$ cat src/rtl/decode_regfile_sb.sv
// Register file with write bypass and a per-register pending-write scoreboard.
// Decode uses hazard/iss_ready to stall; writeback retires pending writes.
module decode_regfile_sb #(
  parameter int DATA_W  = 32,
  parameter int NREGS   = 32,
  parameter int NRD     = 2,
  parameter int MAXPEND = 3,
  localparam int AW     = $clog2(NREGS),
  localparam int CW     = $clog2(MAXPEND + 1)
) (
  input  logic                  CLK,
  input  logic                  nRST,
  input  logic                  WEN,
  input  logic [AW-1:0]         wsel,
  input  logic [DATA_W-1:0]     wdat,
  input  logic [NRD*AW-1:0]     rsel,
  output logic [NRD*DATA_W-1:0] rdat,
  output logic [NRD-1:0]        hazard,
  input  logic                  iss_en,
  input  logic [AW-1:0]         iss_sel,
  output logic                  iss_ready,
  input  logic                  flush,
  output logic                  idle
);

  logic [DATA_W-1:0] regs     [NREGS];
  logic [CW-1:0]     pend     [NREGS];
  logic [CW-1:0]     pend_nxt [NREGS];

  logic wr_vld;
  logic iss_go;

  assign wr_vld    = WEN && (wsel != '0);
  // Readiness ignores a same-cycle retirement on purpose: it keeps the
  // issue path independent of the writeback timing.
  assign iss_ready = (iss_sel == '0) || (pend[iss_sel] < CW'(MAXPEND));
  assign iss_go    = iss_en && iss_ready && (iss_sel != '0);

  always_comb begin
    for (int r = 0; r < NREGS; r++) begin
      logic inc;
      logic dec;
      pend_nxt[r] = pend[r];
      inc = iss_go && (iss_sel == AW'(r));
      dec = wr_vld && (wsel == AW'(r)) && (pend[r] != '0);
      if (r == 0 || flush)
        pend_nxt[r] = '0;
      else if (inc && !dec)
        pend_nxt[r] = pend[r] + CW'(1);
      else if (dec && !inc)
        pend_nxt[r] = pend[r] - CW'(1);
    end
  end

  always_ff @(posedge CLK) begin
    if (!nRST) begin
      for (int r = 0; r < NREGS; r++) begin
        regs[r] <= '0;
        pend[r] <= '0;
      end
    end else begin
      if (wr_vld)
        regs[wsel] <= wdat;
      for (int r = 0; r < NREGS; r++)
        pend[r] <= pend_nxt[r];
    end
  end

  always_comb begin
    rdat   = '0;
    hazard = '0;
    for (int i = 0; i < NRD; i++) begin
      logic [AW-1:0] sel;
      logic          byp;
      sel = rsel[i*AW +: AW];
      byp = wr_vld && (wsel == sel);
      if (sel == '0)
        rdat[i*DATA_W +: DATA_W] = '0;
      else if (byp)
        rdat[i*DATA_W +: DATA_W] = wdat;
      else
        rdat[i*DATA_W +: DATA_W] = regs[sel];
      // The last outstanding write landing this cycle is forwarded, so no stall.
      hazard[i] = (sel != '0) && (pend[sel] != '0) &&
                  !(byp && (pend[sel] == CW'(1)));
    end
  end

  always_comb begin
    idle = 1'b1;
    for (int r = 0; r < NREGS; r++)
      if (pend[r] != '0)
        idle = 1'b0;
  end

endmodule

$ cat config.mk
export PLATFORM = asap7
export DESIGN_NAME = decode_regfile_sb
export DESIGN_NICKNAME = d
export VERILOG_FILES = /design/src/rtl/decode_regfile_sb.sv
export SDC_FILE = /design/constraint.sdc
export NUM_CORES = 2
export LEC_CHECK = 0
export BUFFER_PORTS_ARGS = -buffer_cell BUFx2_ASAP7_75t_R
export CAP_MARGIN = 20
export CORE_MARGIN = 1
export CORE_UTILIZATION = 40
export CORNER = TC
export CTS_CLUSTER_DIAMETER = 5
export CTS_CLUSTER_SIZE = 14
export DETAILED_ROUTE_END_ITERATION = 12
export GPL_ROUTABILITY_DRIVEN = 0
export GPL_TIMING_DRIVEN = 0
export PLACE_DENSITY_LB_ADDON = 0.2
export SYNTH_ARGS = -nofsm -noshare
export SYNTH_HDL_FRONTEND = slang
export SYNTH_SLANG_ARGS = --single-unit
$ cat constraint.sdc
# times in ps, capacitances in fF
create_clock -name CLK -period 800 [get_ports CLK]
set_clock_uncertainty 5 [all_clocks]
set_input_delay 40 -clock CLK [delete_from_list [all_inputs] [get_ports CLK]]
set_output_delay 40 -clock CLK [all_outputs]
set_load 5 [all_outputs]
==> report_table.html <==
<table>
<tr><th>Metric</th><th>Value</th></tr>
<tr><th colspan="2">Worst setup path</th></tr>
<tr><td>Crit path kind</td><td>input pin to primary output</td></tr>
<tr><td>Sort of element at the start of the critical path</td><td>input pin</td></tr>
<tr><td>Critical Path Sink Type</td><td>primary output</td></tr>
<tr><td>Arr. time, crit path</td><td>516 ps</td></tr>
<tr><td>Required time at the endpoint of the critical path</td><td>755 ps</td></tr>
<tr><td>Worst-path maximum fanout</td><td>10</td></tr>
<tr><th colspan="2">CTS</th></tr>
<tr><td>Root cell of the clock tree</td><td>BUFx16f</td></tr>
<tr><td>Number of setup buffers added after CTS</td><td>0</td></tr>
<tr><td>TritonCTS clock tree</td><td>done</td></tr>
<tr><td>Num CTS Buffers</td><td>roughly 170</td></tr>
<tr><td>H-tree depth reported by CTS</td><td>4</td></tr>
<tr><td>Count of clock tree sinks</td><td>1054</td></tr>
<tr><td>Clock slew seen by the registers of the worst setup and hold paths</td><td>11 ps</td></tr>
<tr><td>Insertion delay of the later-clocked pin in the worst-skew pair</td><td>128 ps</td></tr>
<tr><td>Post-cts gate resize count</td><td>0</td></tr>
<tr><td>Clock Tree Buf Depth</td><td>3</td></tr>
<tr><th colspan="2">Placed design</th></tr>
<tr><td>Detailed placer's ending HPWL</td><td>approximately 40000 um</td></tr>
<tr><td>Input/output buffers</td><td>108</td></tr>
<tr><th colspan="2">Floorplan</th></tr>
<tr><td>Die Outline Area</td><td>0.00259 sq mm</td></tr>
<tr><td>Die Wd</td><td>50.9 um</td></tr>
<tr><td>Floorplan Core Area</td><td>0.00237 sq mm</td></tr>
<tr><td>Number of rows in the core area</td><td>180</td></tr>
<tr><td>Initial standard-cell utilization of the core</td><td>0.402</td></tr>
<tr><td>I/O pin cnt</td><td>between 100 and 150</td></tr>
<tr><td>Die outline height</td><td>between 50 and 60 um</td></tr>
<tr><th colspan="2">Timing</th></tr>
<tr><td>Slew @ Worst Pin</td><td>176 ps</td></tr>
<tr><td>Count of final setup violators</td><td>0</td></tr>
<tr><td>Remaining max-slew budget at the tightest pin</td><td>0.450</td></tr>
<tr><td>Unrepaired setup endpoints after global routing</td><td>false</td></tr>
<tr><td>Setup_tns</td><td>0 ps</td></tr>
<tr><td>Count of endpoints failing hold in the final timing report</td><td>0</td></tr>
<tr><td>Final critical-path share of the clock period</td><td>0.702</td></tr>
<tr><td>Final count of pins violating max slew</td><td>0</td></tr>
<tr><td>F_max</td><td>1780 MHz</td></tr>
<tr><td>Final worst path period need</td><td>561 ps</td></tr>
<tr><th colspan="2">Synthesis</th></tr>
<tr><td>Cell with the most instances after synthesis</td><td>AND3x1</td></tr>
<tr><td>Syn Nets</td><td>8719</td></tr>
<tr><td>Most instantiated cells after synthesis</td><td>AND3x1 (1304), AO21x1 (1168), INVx1 (1069)</td></tr>
<tr><td>Yosys warning count</td><td>1</td></tr>
<tr><td>Synth top area share</td><td>0.322</td></tr>
<tr><td>Number of distinct library cell variants in the gate-level netlist after synthesis</td><td>34</td></tr>
<tr><td>Avg Synthesized Cell Area</td><td>roughly 0.11 sq um</td></tr>
<tr><td>Sequential-to-total area share from yosys stat</td><td>0.322</td></tr>
<tr><td>Flop and latch count out of synthesis</td><td>1054</td></tr>
<tr><td>Area leader, netlist</td><td>DFFHQNx1</td></tr>
<tr><td>Commonest register cell after synthesis</td><td>DFFHQNx1</td></tr>
<tr><td>Post-synthesis cell count</td><td>8662</td></tr>
<tr><td>Cell Area, Synth</td><td>955 sq um</td></tr>
<tr><td>Synth top area cells</td><td>DFFHQNx1 (32%), OA211x2 (13%), AND3x1 (12%), AO21x1 (11%), NAND2x1 (9.6%)</td></tr>
<tr><td>Fraction of synthesis flops using an asynchronous set or reset pin</td><td>0</td></tr>
<tr><th colspan="2">Drt</th></tr>
<tr><td>Via density</td><td>10.4</td></tr>
<tr><td>Number of design rule violations left after detail routing</td><td>0</td></tr>
<tr><td>DR iter-0 viols</td><td>around 4000</td></tr>
<tr><td>Routed Wire Length</td><td>53000 um</td></tr>
<tr><td>Detailed-routed wire length on M4</td><td>11800 um</td></tr>
<tr><td>Post-route M2 wirelength</td><td>14000 um</td></tr>
<tr><td>Routed WL per cell</td><td>between 5 and 6 um</td></tr>
<tr><td>Post-DRT Antenna Nets</td><td>0</td></tr>
<tr><td>Vias</td><td>100000</td></tr>
<tr><td>DR WL M3</td><td>22100 um</td></tr>
<tr><td>Iteration count of the initial detailed-routing pass</td><td>8</td></tr>
<tr><th colspan="2">Power</th></tr>
<tr><td>Maximum vdd ir drop</td><td>4.56 mV</td></tr>
<tr><td>Share of power burned in the clock network</td><td>0.604</td></tr>
<tr><td>Total power of the final layout</td><td>0.00594 W</td></tr>
<tr><td>Total power density per cell area</td><td>5450 mW/mm^2</td></tr>
<tr><td>Proportion of total power due to net switching</td><td>0.257</td></tr>
<tr><td>Part of the power in combinational logic</td><td>0.127</td></tr>
<tr><td>Internal power of the cells</td><td>about 0.0044 W</td></tr>
<tr><td>Static leakage power</td><td>approximately 1100 nW</td></tr>
<tr><td>Net Switching</td><td>0.00153 W</td></tr>
<tr><td>Sequential Power Share</td><td>0.269</td></tr>
<tr><th colspan="2">GRT</th></tr>
<tr><td>Global-route wire length before repair</td><td>66200 um</td></tr>
<tr><td>Vias in the first global route</td><td>77400</td></tr>
<tr><td>Remaining Overflow, GRT</td><td>0</td></tr>
<tr><td>Largest net degree at the start of global routing</td><td>17</td></tr>
<tr><td>GRT Total Usage</td><td>0.231</td></tr>
<tr><th colspan="2">Hold path</th></tr>
<tr><td>Worst min path class</td><td>input pin to register</td></tr>
<tr><th colspan="2">Cells and area</th></tr>
<tr><td>Number of filler instances in the final layout</td><td>approximately 12000</td></tr>
<tr><td>Final net count</td><td>9156</td></tr>
<tr><td>Number of antenna cells inserted</td><td>0</td></tr>
<tr><td>Fraction of final layout cells sized beyond drive strength 1</td><td>0.296</td></tr>
<tr><td>Synth-to-layout area growth</td><td>14.3%</td></tr>
<tr><th colspan="2">Status</th></tr>
<tr><td>Result of the run</td><td>complete, no violations</td></tr>
<tr><th colspan="2">Run</th></tr>
<tr><td>Max-capacitance violation count</td><td>0</td></tr>
</table>
path summary, 6_finish.rpt:
| path | slack (ps) | endpoint | cells past startpoint | startpoint |
|---|---|---|---|---|
| hold reg to reg | 60 | pend[12][1] | 1 | pend[12][1] |
| hold / removal | 16 | pend[4][1] | 6 | flush |
| setup / recovery | 239 | rdat[51] | 11 | rsel[6] |
| setup reg to reg | 384 | pend[10][1] | 11 | pend[5][1] |
area by class of cell:
type / instances / area [sq um] / share of cell area
multi-input combinational: 5618 / 533 / 0.488
sequential: 1054 / 307 / 0.282
clock buffer: 238 / 89.1 / 0.0816
buffer: 921 / 67.8 / 0.0622
inverter: 1069 / 46.8 / 0.0428
timing repair buffer: 263 / 19.2 / 0.0176
clock inverter: 83 / 15.3 / 0.0140
tap: 451 / 13.2 / 0.0121
per-layer routing:
metal / part of all wire / GRT usage
M3: 0.42 / 0.415
M2: 0.26 / 0.428
M6: 0.012 / 0.00882
M4: 0.22 / 0.190
M5: 0.084 / 0.113
M7: 0.00019 / 0
stage by stage:
step | hold WS, ps | instance area [sq um] | util | instances | worst slack, ps
6_report | 16.2 | 1090 | 0.460 | 9697 | 239
5_1_grt | 11.0 | 1090 | 0.460 | 9697 | 256
4_1_cts | 0.252 | 1090 | 0.460 | 9697 | 270
3_5_place_dp | 58.8 | 976 | 0.411 | 9221 | 270
3_3_place_gp | 57.0 | 976 | 0.411 | 9221 | 273
2_1_floorplan | 43.2 | 955 | - | 8662 | 408
power by group through the flow:
| stage | clock [W] | combinational, W | sequential (W) |
|---|---|---|---|
| 2_1_floorplan | 0 | 0.000451 | 0.00164 |
| 6_report | 0.00359 | 0.000753 | 0.00160 |
| 4_1_cts | 0.00356 | 0.000702 | 0.00160 |
| 5_1_grt | 0.00363 | 0.000730 | 0.00160 |
| 3_5_place_dp | 0 | 0.000689 | 0.00164 |
| 3_3_place_gp | 0 | 0.000687 | 0.00164 |
kinds of logic (layout without fill, tap and decap cells):
logic type | count (synthesis) | in the layout | share of synthesized area
buffers and inverters | 1990 | 2574 | 0.120
AO/OA/AOI/OAI | 2372 | 2372 | 0.256
AND/OR/NAND/NOR | 3205 | 3205 | 0.295
XOR/XNOR | 41 | 41 | 0.00696
flip-flops | 1054 | 1054 | 0.322
cell usage in the layout (no fill, tap or decap), types with 95 or more instances in the layout:
master	n
AO21x1	1168
AND3x1	1304
AND2x2	95
OR3x1	611
BUFx2	1185
NAND2x1	1052
INVx1	1069
DFFHQNx1	1054
BUFx24	186
OA211x2	1027
registers in the layout (all words and copies together), names as in the netlist:
signal,count
pend,62
regs,992
worst max-delay path: stages:
cell     delay (ps)
BUFx2            27
INVx1            53
BUFx2            61
BUFx2            62
OA211x2          60
OR3x1            41
AND3x1           33
OR3x1            38
AND3x1           26
AO21x1           27
BUFx2            29
timing repair:
action / in CTS / in global routing
hold endpoints to repair: 786 / 0
setup endpoints to repair: 0 / 0
hold buffers: 155 / 0
Note: power is estimated with default switching activity, not from simulation.
